**src/rtl/ahb_ssram_ctrl.sv**
```systemverilog
// ---------------------------------------------------------------------------
// ahb_ssram_ctrl
// AHB-Lite slave that fronts a single-port, write-first synchronous SRAM
// (32-bit words, one-cycle read latency). Word writes go to the RAM in their
// data phase. Byte and halfword writes use read-modify-write, which costs one
// wait state. A read whose address phase overlaps a write data phase is
// deferred one cycle, because the write owns the RAM port in that cycle.
//
// Ports
//   HCLK, HRESETn            clock, synchronous active-low reset
//   HSEL/HADDR/HTRANS/HWRITE AHB address phase
//   HSIZE/HREADY             AHB address phase (HREADY = bus-wide ready)
//   HWDATA                   AHB write data (data phase)
//   HRDATA/HREADYOUT/HRESP   AHB slave response
//   ram_en/ram_we/ram_addr   SSRAM control (combinational)
//   ram_din                  SSRAM write data (combinational)
//   ram_dout                 SSRAM read data (one cycle after a read enable)
// ---------------------------------------------------------------------------
module ahb_ssram_ctrl #(
    parameter int ADDR_WIDTH = 10
) (
    input  logic                  HCLK,
    input  logic                  HRESETn,
    input  logic                  HSEL,
    input  logic [31:0]           HADDR,
    input  logic [1:0]            HTRANS,
    input  logic                  HWRITE,
    input  logic [2:0]            HSIZE,
    input  logic [31:0]           HWDATA,
    input  logic                  HREADY,
    output logic [31:0]           HRDATA,
    output logic                  HREADYOUT,
    output logic                  HRESP,
    output logic                  ram_en,
    output logic                  ram_we,
    output logic [ADDR_WIDTH-1:0] ram_addr,
    output logic [31:0]           ram_din,
    input  logic [31:0]           ram_dout
);

    // The state names the data phase currently in progress.
    localparam logic [2:0] S_IDLE     = 3'd0;
    localparam logic [2:0] S_RD       = 3'd1;
    localparam logic [2:0] S_RD_ISSUE = 3'd2;
    localparam logic [2:0] S_WR       = 3'd3;
    localparam logic [2:0] S_RMW_RD   = 3'd4;
    localparam logic [2:0] S_RMW_WR   = 3'd5;

    logic [2:0]            r_state;
    logic [2:0]            w_next;
    logic [ADDR_WIDTH-1:0] r_addr;
    logic                  r_write;
    logic [2:0]            r_size;
    logic [1:0]            r_bofs;

    logic                  w_acc;
    logic                  w_sub;
    logic [3:0]            w_mask;
    logic [31:0]           w_merge;
    logic                  w_unused_ok;

    assign w_acc = HSEL & HTRANS[1] & HREADY;
    assign w_sub = (HSIZE[2:1] == 2'b00);

    // Upper address bits alias; HTRANS[0] (SEQ vs NONSEQ) is irrelevant here.
    // The latched direction is kept for visibility but is already encoded in
    // the state.
    assign w_unused_ok = &{1'b0, HADDR[31:ADDR_WIDTH+2], HTRANS[0], r_write};

    // Next state
    always_comb begin
        w_next = S_IDLE;
        case (r_state)
            S_IDLE, S_RD: begin
                if (w_acc)
                    w_next = !HWRITE ? S_RD : (w_sub ? S_RMW_RD : S_WR);
            end
            // The write holds the port this cycle, so a new read is deferred.
            S_WR, S_RMW_WR: begin
                if (w_acc)
                    w_next = !HWRITE ? S_RD_ISSUE : (w_sub ? S_RMW_RD : S_WR);
            end
            S_RD_ISSUE: w_next = S_RD;
            S_RMW_RD:   w_next = S_RMW_WR;
            default:    w_next = S_IDLE;
        endcase
    end

    always_ff @(posedge HCLK) begin
        if (!HRESETn) begin
            r_state <= S_IDLE;
            r_addr  <= '0;
            r_write <= 1'b0;
            r_size  <= 3'd0;
            r_bofs  <= 2'd0;
        end else begin
            r_state <= w_next;
            if (w_acc) begin
                r_addr  <= HADDR[ADDR_WIDTH+1:2];
                r_write <= HWRITE;
                r_size  <= HSIZE;
                r_bofs  <= HADDR[1:0];
            end
        end
    end

    // Little-endian lane select for the latched write
    always_comb begin
        w_mask = 4'b1111;
        if (r_size == 3'd0)
            w_mask = 4'b0001 << r_bofs;
        else if (r_size == 3'd1)
            w_mask = r_bofs[1] ? 4'b1100 : 4'b0011;
    end

    always_comb begin
        w_merge = ram_dout;
        for (int i = 0; i < 4; i++)
            if (w_mask[i]) w_merge[8*i +: 8] = HWDATA[8*i +: 8];
    end

    // RAM port
    always_comb begin
        ram_en   = 1'b0;
        ram_we   = 1'b0;
        ram_addr = r_addr;
        ram_din  = HWDATA;
        case (r_state)
            S_IDLE, S_RD: begin
                // Port is free, so a read is issued straight from the live
                // address phase.
                if (w_acc && !HWRITE) begin
                    ram_en   = 1'b1;
                    ram_addr = HADDR[ADDR_WIDTH+1:2];
                end
            end
            S_WR: begin
                ram_en = 1'b1;
                ram_we = 1'b1;
            end
            S_RD_ISSUE, S_RMW_RD: ram_en = 1'b1;
            S_RMW_WR: begin
                ram_en  = 1'b1;
                ram_we  = 1'b1;
                ram_din = w_merge;
            end
            default: ;
        endcase
    end

    assign HREADYOUT = !(r_state == S_RD_ISSUE || r_state == S_RMW_RD);
    assign HRDATA    = (r_state == S_RD) ? ram_dout : 32'h0;
    assign HRESP     = 1'b0;

endmodule

```
**config.mk**
```make
export PLATFORM = asap7
export DESIGN_NAME = ahb_ssram_ctrl
export DESIGN_NICKNAME = d
export VERILOG_FILES = /design/src/rtl/ahb_ssram_ctrl.sv
export SDC_FILE = /design/constraint.sdc
export NUM_CORES = 1
export LEC_CHECK = 0
export BUFFER_PORTS_ARGS = -buffer_cell BUFx2_ASAP7_75t_R
export CAP_MARGIN = 40
export CELL_PAD_IN_SITES_DETAIL_PLACEMENT = 1
export CELL_PAD_IN_SITES_GLOBAL_PLACEMENT = 2
export CORE_MARGIN = 1
export CORE_UTILIZATION = 19
export CORNER = TC
export DETAILED_ROUTE_END_ITERATION = 8
export PLACE_DENSITY = 0.85
export SLEW_MARGIN = 5
export SYNTH_ARGS = -nofsm -noshare
export SYNTH_HDL_FRONTEND = slang
export SYNTH_SLANG_ARGS = --single-unit
export TNS_END_PERCENT = 10
```
**constraint.sdc**
```tcl
# times in ps, capacitances in fF
create_clock -name HCLK -period 291 [get_ports HCLK]
set_input_delay 29.1 -clock HCLK [delete_from_list [all_inputs] [get_ports HCLK]]
set_output_delay 29.1 -clock HCLK [all_outputs]
set_load 3 [all_outputs]
```
==> impl_metrics.csv, run 1 <==
group,metric,value,unit
sta,clock.fmax,3.15,GHz
cells_and_area,stdcell_count,473,
place,buffer_ports.inserted,161,
sta,report.final.setup_viol,74,
place,placement.cell_area,37.7,µm²
worst_setup_path,critPathMaxFanout,5,
yosys,synth_top_area_share,0.217,
yosys,biggest_area_consumer_among_synthesized_cells,"DFFHQNx1_ASAP7_75t_R",
worst_setup_path,critical_path.most_common_cell,"BUFx3_ASAP7_75t_R",
flow_run,maxCapViolations,0,
worst_hold_path,min-delay-start,"HSIZE[0]",
route,detail_route.first_pass.iterations,3,
yosys,yosys_register_bits,18,
worst_setup_path,critical_path_class,"reg -> out",
cells_and_area,post-route-util,0.334,
worst_setup_path,worst_setup_end_kind,"output pin",
clock_tree,numCtsBuffers,3,
cells_and_area,fillers,785,
worst_setup_path,setup.worst_path.start_class,"flip-flop",
yosys,total_standard_cell_area_after_synthesis,24.1,µm²
place,worst_slack_at_placement,22.7,ps
yosys,ys.warnings.count,1,
route,detail_route.wirelength,958,µm
sta,final.setup.worst_slack,-26.0,ps
worst_setup_path,cp.buffers_inverters,3,
global_routing,maximum_number_of_pins_on_one_net_before_global_route_repair,33,
sta,setup-tns-final,-1186,ps
worst_setup_path,arrival,288,ps
clock_tree,cts-root-to-sink-buffers,2,
sta,timing.max_slew.rel_slack,0.748,
sta,grt_setup_unrepaired,"true",
power_and_ir_drop,pwr-share-comb,0.441,
clock_tree,cts_num_sinks,18,
clock_tree,cts_tree,"done",
yosys,yosysSeqAreaShare,0.217,
power_and_ir_drop,power_report.internal_total,0.159,mW
sta,hold_slack,8.44,ps
route,route.detailed.drc,0,
sta,worst_pin_slew,80.6,ps
worst_setup_path,setup.reg_to_reg.worst_slack,59,ps
route,routed_via_density,5.91,
cells_and_area,final_design_instance_area_without_fill,41.6,µm²
global_routing,grt_pass1_wl,1.43,mm
yosys,postSynthNetCount,327,
global_routing,grt_pass1_vias,2833,
place,place_inst,457,
run_status,outcome,"complete, but fails checks",
worst_setup_path,critical_path.cell_chain,"BUFx3, NAND2x2, OR3x1, BUFx3, NAND2x1, OA21x2, BUFx6f",
floorplanning,placementRows,41,
worst_hold_path,hold_critical_path_depth,2,
power_and_ir_drop,clock_power_share,0.211,
worst_setup_path,critical_path.reg2reg.endpoint,"r_state[1]",
sta,timing.final.max_slew_violations,0,
worst_hold_path,hold_path_end,"r_size[0]",
worst_setup_path,r2r-start,"r_state[1]",
sta,hold_viol,0,
power_and_ir_drop,power.sequential.fraction,0.348,
place,detailedPlacementHpwl,759,µm
place,routabilityCongestion,0.532,
clock_tree,clock_latency,51,ps
power_and_ir_drop,pwr_dens,5560,nW/µm²
route,drtIter0Drc,29,
clock_tree,cts_root_buf,"BUFx4_ASAP7_75t_R",
run_status,failed_checks,"setup timing",
yosys,postSynthCellCount,221,
route,detail-route-antenna-nets,0,
power_and_ir_drop,switching_share,0.312,
worst_setup_path,timing.critical_path.slowest_cell_delay,67,ps
worst_setup_path,crit_family,"buffers and inverters",
route,vias,2794,
cells_and_area,insertedDiodeCount,0,
sta,clock_skew,0.113,ps
power_and_ir_drop,vdd_ir_drop_max,1680,µV
clock_tree,path_clk_slew,21,ps
yosys,postSynthAreaPerCell,0.109,µm²
floorplanning,ioPinCount,184,
power_and_ir_drop,finalPower,0.231,mW
global_routing,gr-usage-all-layers,0.0620,
worst_hold_path,worstHoldPathType,"in -> reg",
worst_setup_path,r2r_cells,6,
cells_and_area,design.final.nets,498,
cells_and_area,syn_to_final_growth,72.2,%
clock_tree,cts_htree_levels,1,
global_routing,grt_overflow,0,
worst_setup_path,crit_path_top_delay_cell,"DFFHQNx1_ASAP7_75t_R",
floorplanning,design.die.area,176,µm²
yosys,post_synth_main_area_contributors,"DFFHQNx1_ASAP7_75t_R 22%, AND2x2_ASAP7_75t_R 15%, NAND2x1_ASAP7_75t_R 11%",
worst_setup_path,cp_data_required_time,262,ps
sta,timing.final.crit_period,317,ps
yosys,netlist-cell-type-count,27,
sta,final.period_utilization,1.09,
floorplanning,start_util,0.194,
floorplanning,die-width,13.3,µm
cells_and_area,drive_gt1_frac,0.731,
floorplanning,die_height,13.3,µm
power_and_ir_drop,total_switching_power,0.0720,mW
power_and_ir_drop,leakage,45.7,nW
route,wire_per_inst,2.03,µm
floorplanning,placeableCoreArea,124,µm²
timing repair:
action                                  CTS  global route
endpoints found under the setup margin   74            74
pin swaps                                13            24
endpoints found under the hold margin     0             0
resized for setup                        55             8
setup buffers                             5             2
cloned                                    4             1
hold buffers                              0             0
synthesized netlist by cell type:
cell type and count:
NOR2x1_ASAP7_75t_R 3, AND4x1_ASAP7_75t_R 3, OR4x1_ASAP7_75t_R 1, NAND2x1_ASAP7_75t_R 29
DFFHQNx1_ASAP7_75t_R 18, AO32x1_ASAP7_75t_R 1, INVx1_ASAP7_75t_R 6, AO21x1_ASAP7_75t_R 28
AND3x1_ASAP7_75t_R 18, OA211x2_ASAP7_75t_R 15, BUFx2_ASAP7_75t_R 9, AO21x2_ASAP7_75t_R 10
NAND3x1_ASAP7_75t_R 1, AOI21x1_ASAP7_75t_R 1, MAJx3_ASAP7_75t_R 1, BUFx6f_ASAP7_75t_R 1
AND2x4_ASAP7_75t_R 1, OR2x2_ASAP7_75t_R 4, XOR2x2_ASAP7_75t_R 1, OA21x2_ASAP7_75t_R 18
TIELOx1_ASAP7_75t_R 1, BUFx12f_ASAP7_75t_R 1, BUFx3_ASAP7_75t_R 4, AND2x2_ASAP7_75t_R 42
NOR2x2_ASAP7_75t_R 1, AND5x1_ASAP7_75t_R 2, OR3x1_ASAP7_75t_R 1
cells by family after synthesis:
logic type,share of synthesized area
adders and majority gates,0.00604
other,0.00181
buffers and inverters,0.0694
DFF,0.217
AOI/OAI and AO/OA,0.302
xor gates and xnor gates,0.00664
and+or+nand+nor,0.397
flip-flops by register name, indices dropped and copies added (netlist names):
name	count
r_addr	10
r_bofs	2
r_size	3
r_state	3
worst max path at each step:
stage | startpoint | endpoint | depth (start not counted)
2_1_floorplan | r_state[1] | ram_din[14] | 6
3_3_place_gp | r_state[1] | ram_din[14] | 6
3_5_place_dp | r_size[2] | ram_din[14] | 6
4_1_cts | r_state[1] | ram_din[14] | 6
5_1_grt | r_state[1] | ram_addr[5] | 7
6_report | r_state[1] | ram_addr[5] | 7
power groups by stage:
| stage | Combinational, mW | Sequential (mW) | Clock (mW) |
|---|---|---|---|
| after floorplan | 0.0498 | 0.0835 | 0 |
| after global placement | 0.0896 | 0.0832 | 0 |
| after detailed placement | 0.0904 | 0.0832 | 0 |
| after CTS | 0.100 | 0.0803 | 0.0498 |
| after global routing | 0.107 | 0.0806 | 0.0522 |
| final | 0.102 | 0.0804 | 0.0488 |
routing by layer:
layer  track usage  routed length, µm  part of all wire
M2           0.137                359              0.37
M3           0.114                421              0.44
M4          0.0318                126              0.13
M5          0.0216                 51             0.053
M6               0                  0                 0
M7               0                  0                 0
cell usage in the layout, fill, tap and decap left out:
| master | instances |
|---|---|
| BUFx2_ASAP7_75t_R | 134 |
| AND2x2_ASAP7_75t_R | 41 |
| AO21x1_ASAP7_75t_R | 28 |
| BUFx6f_ASAP7_75t_R | 24 |
| NAND2x1_ASAP7_75t_R | 23 |
| BUFx3_ASAP7_75t_R | 21 |
| OA21x2_ASAP7_75t_R | 18 |
| AND3x1_ASAP7_75t_R | 18 |
| DFFHQNx1_ASAP7_75t_R | 18 |
| OA211x2_ASAP7_75t_R | 15 |
| AO21x2_ASAP7_75t_R | 10 |
| NAND2x2_ASAP7_75t_R | 6 |
| INVx1_ASAP7_75t_R | 6 |
| OR2x2_ASAP7_75t_R | 4 |
| NOR2x1_ASAP7_75t_R | 3 |
| BUFx4_ASAP7_75t_R | 3 |
| AND2x4_ASAP7_75t_R | 2 |
| AND4x1_ASAP7_75t_R | 2 |
| NAND3x1_ASAP7_75t_R | 1 |
| OR3x1_ASAP7_75t_R | 1 |
| AND4x2_ASAP7_75t_R | 1 |
| AND5x2_ASAP7_75t_R | 1 |
| OR4x2_ASAP7_75t_R | 1 |
| AOI21x1_ASAP7_75t_R | 1 |
| NOR2x2_ASAP7_75t_R | 1 |
| XOR2x2_ASAP7_75t_R | 1 |
| AO32x1_ASAP7_75t_R | 1 |
| AND5x1_ASAP7_75t_R | 1 |
| MAJx3_ASAP7_75t_R | 1 |
| TIELOx1_ASAP7_75t_R | 1 |
| BUFx4f_ASAP7_75t_R | 1 |
| OR4x1_ASAP7_75t_R | 1 |
| BUFx10_ASAP7_75t_R | 1 |
worst register-to-register path, delay by kind of cell (launching register included):
kind            cells  stage delay, ps
buf+inv             2              50
simple gates        2              54
xor+xnor            1              37
compound gates      1              16
flops               1              66
area by class of cell:
cell class | count | area [µm²] | area share
clock buffer | 4 | 0.423 | 0.0102
multi-input combinational | 182 | 17.9 | 0.430
timing repair buffer | 180 | 15.3 | 0.368
tap | 82 | 2.39 | 0.0575
inverter | 6 | 0.262 | 0.00631
tie | 1 | 0.0437 | 0.00105
sequential | 18 | 5.25 | 0.126
No activity file was read; power rests on OpenSTA's default activity.
==> inputs of run 2 (changes only) <==
CORE_MARGIN = 0.5   (was 1)
==> impl_metrics.csv, run 2 (synthesized netlist as in run 1, its figures left out) <==
group,metric,value,unit
sta,timing.max_slew.rel_slack,0.748,
route,detail_route.wirelength.m2,307,µm
sta,final.setup.worst_slack,-17.1,ps
floorplanning,start_util,0.194,
clock_tree,cts_tree,"done",
run_status,failed_checks,"setup timing",
place,buffer_ports.inserted,161,
route,drtIter0Drc,35,
sta,report.final.setup_viol,42,
route,routed_via_density,5.82,
worst_setup_path,critPathMaxFanout,5,
sta,worst_pin_slew,80.5,ps
sta,setup-tns-final,-485,ps
cells_and_area,insertedDiodeCount,0,
global_routing,maximum_number_of_pins_on_one_net_before_global_route_repair,28,
global_routing,gr-usage-all-layers,0.0661,
power_and_ir_drop,leakage,43.4,nW
floorplanning,placeableCoreArea,124,µm²
clock_tree,numCtsBuffers,3,
route,detail-route-antenna-nets,0,
sta,timing.final.crit_period,308,ps
clock_tree,cts_num_sinks,18,
floorplanning,die-width,12.3,µm
route,route.detailed.drc,0,
cells_and_area,drive_gt1_frac,0.729,
worst_setup_path,cp.buffers_inverters,3,
worst_setup_path,cp_data_required_time,262,ps
cells_and_area,layout_top_registers,"r_addr: 10 flops, r_size: 3 flops, r_state: 3 flops",
sta,hold_viol,0,
clock_tree,path_clk_slew,20,ps
sta,hold_slack,9.04,ps
cells_and_area,max_flop_register,"r_addr",
floorplanning,ioPinCount,184,
place,routabilityCongestion,0.536,
cells_and_area,syn_to_final_growth,68.0,%
route,vias,2752,
place,worst_slack_at_placement,9.14,ps
cells_and_area,design.final.nets,499,
route,m3RoutedLength,391,µm
worst_setup_path,arrival,279,ps
route,wire_per_inst,1.81,µm
worst_setup_path,crit_path_top_delay_cell,"DFFHQNx1_ASAP7_75t_R",
sta,final.period_utilization,1.06,
clock_tree,cts_htree_levels,1,
worst_setup_path,critical_path_class,"reg -> out",
worst_setup_path,critical_path.most_common_cell,"BUFx3_ASAP7_75t_R",
place,placement.cell_area,37.8,µm²
floorplanning,design.die.area,151,µm²
clock_tree,clock_latency,51,ps
run_status,outcome,"complete, but fails checks",
cells_and_area,post-route-util,0.326,
worst_setup_path,setup.worst_path.start_class,"flip-flop",
route,detail_route.wirelength,857,µm
place,detailedPlacementHpwl,673,µm
power_and_ir_drop,vdd_ir_drop_max,1510,µV
worst_hold_path,worstHoldPathType,"in -> reg",
cells_and_area,largest_register_ffs,10,
worst_setup_path,worst_setup_end_kind,"output pin",
floorplanning,placementRows,41,
global_routing,grt_pass1_wl,1.32,mm
worst_setup_path,timing.critical_path.slowest_cell_delay,62,ps
sta,clock.fmax,3.25,GHz
worst_setup_path,crit_family,"buffers and inverters",
flow_run,maxCapViolations,0,
clock_tree,post_cts_hold_buffer_count,0,
route,routed-wl-m4,112,µm
global_routing,grt_overflow,0,
cells_and_area,final_design_instance_area_without_fill,40.6,µm²
sta,grt_setup_unrepaired,"true",
clock_tree,cts-root-to-sink-buffers,2,
cells_and_area,mostFrequentLayoutCell,"BUFx2_ASAP7_75t_R",
worst_setup_path,critical_path.cell_chain,"BUFx3, NAND2x2, OR3x1, BUFx3, NAND2x1, OA21x2, BUFx6f",
clock_tree,cts_root_buf,"BUFx4_ASAP7_75t_R",
floorplanning,die_height,12.3,µm
global_routing,grt_pass1_vias,2809,
route,detail_route.first_pass.iterations,2,
power_and_ir_drop,pwr_dens,5390,nW/µm²
sta,clock_skew,2.00,ps
sta,timing.final.max_slew_violations,0,
cells_and_area,most-common-layout-cells,"135 x BUFx2_ASAP7_75t_R, 42 x AND2x2_ASAP7_75t_R, 34 x BUFx3_ASAP7_75t_R, 28 x AO21x1_ASAP7_75t_R, 24 x NAND2x1_ASAP7_75t_R",
run 2: worst paths after layout:
kind	start	endpoint	slack (ps)	cells past startpoint
min reg2reg	r_addr[1]	r_addr[1]	85	2
max	r_state[1]	ram_addr[1]	-17	7
min	HSIZE[0]	r_size[0]	9	2
max reg2reg	r_state[2]	r_state[1]	62	6
run 2: final cells by class:
cell class                 count  area [µm²]
fill                         803        83.8
tie                            1      0.0437
multi-input combinational    182        17.8
timing repair buffer         181        14.5
tap                           82        2.39
sequential                    18        5.25
clock buffer                   3       0.306
inverter                       6       0.262
run 2: power breakdown:
group | switching, mW | internal (mW) | total [mW]
Clock | 0.0221 | 0.0188 | 0.0410
Combinational | 0.0444 | 0.0530 | 0.0974
Sequential | 0.00277 | 0.0775 | 0.0802
run 2: per-stage QoR:
stage	total power [mW]	std cells
global route	0.226	473
floorplan	0.133	221
global placement	0.172	459
CTS	0.217	471
detailed placement	0.173	459
finish	0.219	473
run 2: what timing repair did:
item / in CTS / in global routing
pin swaps: 14 / 21
setup buffers: 5 / 2
cloned: 4 / 0
resized for setup: 35 / 14
setup endpoints to repair: 74 / 66
run 2: routing by layer:
metal / track usage / share of wire
M5: 0.0216 / 0.053
M7: 0 / 0
M4: 0.0344 / 0.13
M2: 0.138 / 0.36
M6: 0 / 0
M3: 0.130 / 0.46
==> inputs of run 3 (changes only) <==
CORE_UTILIZATION = 17   (was 19)
PLACE_DENSITY = 0.81   (was 0.85)
clock period = 262 ps   (was 291 ps; I/O delays follow)
==> impl_metrics.csv, run 3 (synthesized netlist as in run 1, its figures left out) <==
group,metric,value,unit
worst_setup_path,critical_path.reg2reg.endpoint,"r_state[1]",
floorplanning,die_height,12.9,µm
flow_run,maxCapViolations,0,
cells_and_area,post-route-util,0.294,
worst_hold_path,min-delay-start,"HSIZE[0]",
sta,timing.final.max_slew_violations,0,
sta,timing.final.crit_period,314,ps
worst_setup_path,setup.reg_to_reg.worst_slack,50,ps
global_routing,maximum_number_of_pins_on_one_net_before_global_route_repair,33,
floorplanning,placementRows,43,
worst_setup_path,setup.worst_path.start,"r_state[1]",
floorplanning,placeableCoreArea,137,µm²
worst_hold_path,worstHoldPathType,"in -> reg",
route,route.detailed.drc,0,
floorplanning,design.die.area,167,µm²
cells_and_area,layout_top_registers,"r_addr: 10 flops, r_size: 3 flops, r_state: 3 flops",
sta,clock_skew,0.203,ps
sta,final.setup.worst_slack,-51.6,ps
route,wire_per_inst,1.80,µm
cells_and_area,design.final.nets,496,
worst_hold_path,hold_path_end,"r_size[0]",
cells_and_area,drive_gt1_frac,0.722,
worst_setup_path,cp_data_required_time,236,ps
worst_setup_path,critical_path_class,"reg -> out",
worst_setup_path,worst_setup_end_kind,"output pin",
place,worst_slack_at_placement,-5.62,ps
sta,worst_pin_slew,79.4,ps
clock_tree,post_cts_hold_buffer_count,0,
sta,hold_slack,4.88,ps
cells_and_area,most-common-layout-cells,"141 x BUFx2_ASAP7_75t_R, 42 x AND2x2_ASAP7_75t_R, 28 x AO21x1_ASAP7_75t_R, 27 x BUFx3_ASAP7_75t_R, 26 x NAND2x1_ASAP7_75t_R",
sta,grt_setup_unrepaired,"true",
route,detail_route.first_pass.iterations,4,
cells_and_area,final_design_instance_area_without_fill,40.3,µm²
sta,clock.fmax,3.19,GHz
clock_tree,cts_htree_levels,1,
power_and_ir_drop,vdd_ir_drop_max,1960,µV
sta,hold_viol,0,
clock_tree,clock_latency,51,ps
worst_setup_path,r2r_cells,5,
route,detail_route.wirelength,853,µm
cells_and_area,fillers,855,
clock_tree,cts_root_buf,"BUFx4_ASAP7_75t_R",
run_status,failed_checks,"setup timing",
place,detailedPlacementHpwl,690,µm
power_and_ir_drop,pwr_dens,6180,nW/µm²
place,routabilityCongestion,0.555,
worst_hold_path,hold_critical_path_depth,2,
cells_and_area,mostFrequentLayoutCell,"BUFx2_ASAP7_75t_R",
cells_and_area,max_flop_register,"r_addr",
floorplanning,start_util,0.176,
sta,final.period_utilization,1.20,
route,m3RoutedLength,354,µm
sta,report.final.setup_viol,75,
global_routing,grt_pass1_wl,1.30,mm
sta,timing.max_slew.rel_slack,0.752,
worst_setup_path,setup.worst_path.start_class,"flip-flop",
route,detail_route.wirelength.m2,322,µm
global_routing,grt_overflow,0,
floorplanning,die-width,12.9,µm
cells_and_area,insertedDiodeCount,0,
floorplanning,ioPinCount,184,
clock_tree,path_clk_slew,21,ps
worst_setup_path,critPathMaxFanout,9,
route,routed-wl-m4,123,µm
clock_tree,cts-root-to-sink-buffers,2,
worst_setup_path,r2r-start,"r_state[1]",
global_routing,gr-usage-all-layers,0.0590,
route,routed_via_density,5.75,
power_and_ir_drop,leakage,42.9,nW
cells_and_area,largest_register_ffs,10,
worst_setup_path,arrival,287,ps
clock_tree,cts_num_sinks,18,
clock_tree,cts_tree,"done",
route,detail-route-antenna-nets,0,
place,placement.cell_area,38.3,µm²
route,vias,2732,
route,drtIter0Drc,44,
global_routing,grt_pass1_vias,2768,
run_status,outcome,"complete, but fails checks",
cells_and_area,syn_to_final_growth,67.0,%
place,buffer_ports.inserted,161,
clock_tree,numCtsBuffers,3,
## run 3: repair_timing
item | 4_1_cts | 5_1_grt
endpoints found under the setup margin | 76 | 76
setup buffers | 3 | 0
pin swaps | 4 | 10
resized for setup | 29 | 5
gates cloned | 2 | 1
## run 3: power by group
part           internal, mW  leakage (nW)  switching, mW
registers            0.0859          4.01        0.00308
clock network        0.0277         0.495         0.0268
logic                0.0576          38.4         0.0482
total                 0.171          42.9         0.0780
## run 3: final cells by class
cell class                 instances  area, µm²  area share
multi-input combinational        181       17.5       0.435
inverter                           6      0.262     0.00651
tap                               86       2.51      0.0622
timing repair buffer             179       14.3       0.355
tie                                1     0.0437     0.00108
sequential                        18       5.25       0.130
clock buffer                       4      0.423      0.0105
## run 3: routing by layer
layer  vias to the layer above  track usage
M5                           2       0.0220
M7                           -            0
M1                        1100            -
M6                           0            0
M2                        1352        0.125
M4                          62       0.0300
M3                         216        0.112
## run 3: through the flow
step | power (mW) | std cells | TNS (ps)
floorplan | 0.148 | 221 | 0
global placement | 0.192 | 465 | -22.9
detailed placement | 0.193 | 465 | -64.4
CTS | 0.251 | 474 | -2945
global route | 0.258 | 475 | -3691
finish | 0.249 | 475 | -2896
## run 3: worst max path at each step
stage,endpoint,cells after the start
floorplan,ram_din[14],6
global placement,ram_din[15],6
detailed placement,ram_din[15],6
CTS,ram_din[7],7
global route,ram_addr[3],7
finish,ram_din[7],7
## run 3: critical path: stages (launching register included)
cell                  delay, ps
DFFHQNx1_ASAP7_75t_R         66
BUFx6f_ASAP7_75t_R           25
NAND2x1_ASAP7_75t_R           9
OR4x1_ASAP7_75t_R            42
BUFx6f_ASAP7_75t_R           24
OA21x2_ASAP7_75t_R           25
AO21x1_ASAP7_75t_R           22
BUFx3_ASAP7_75t_R            21
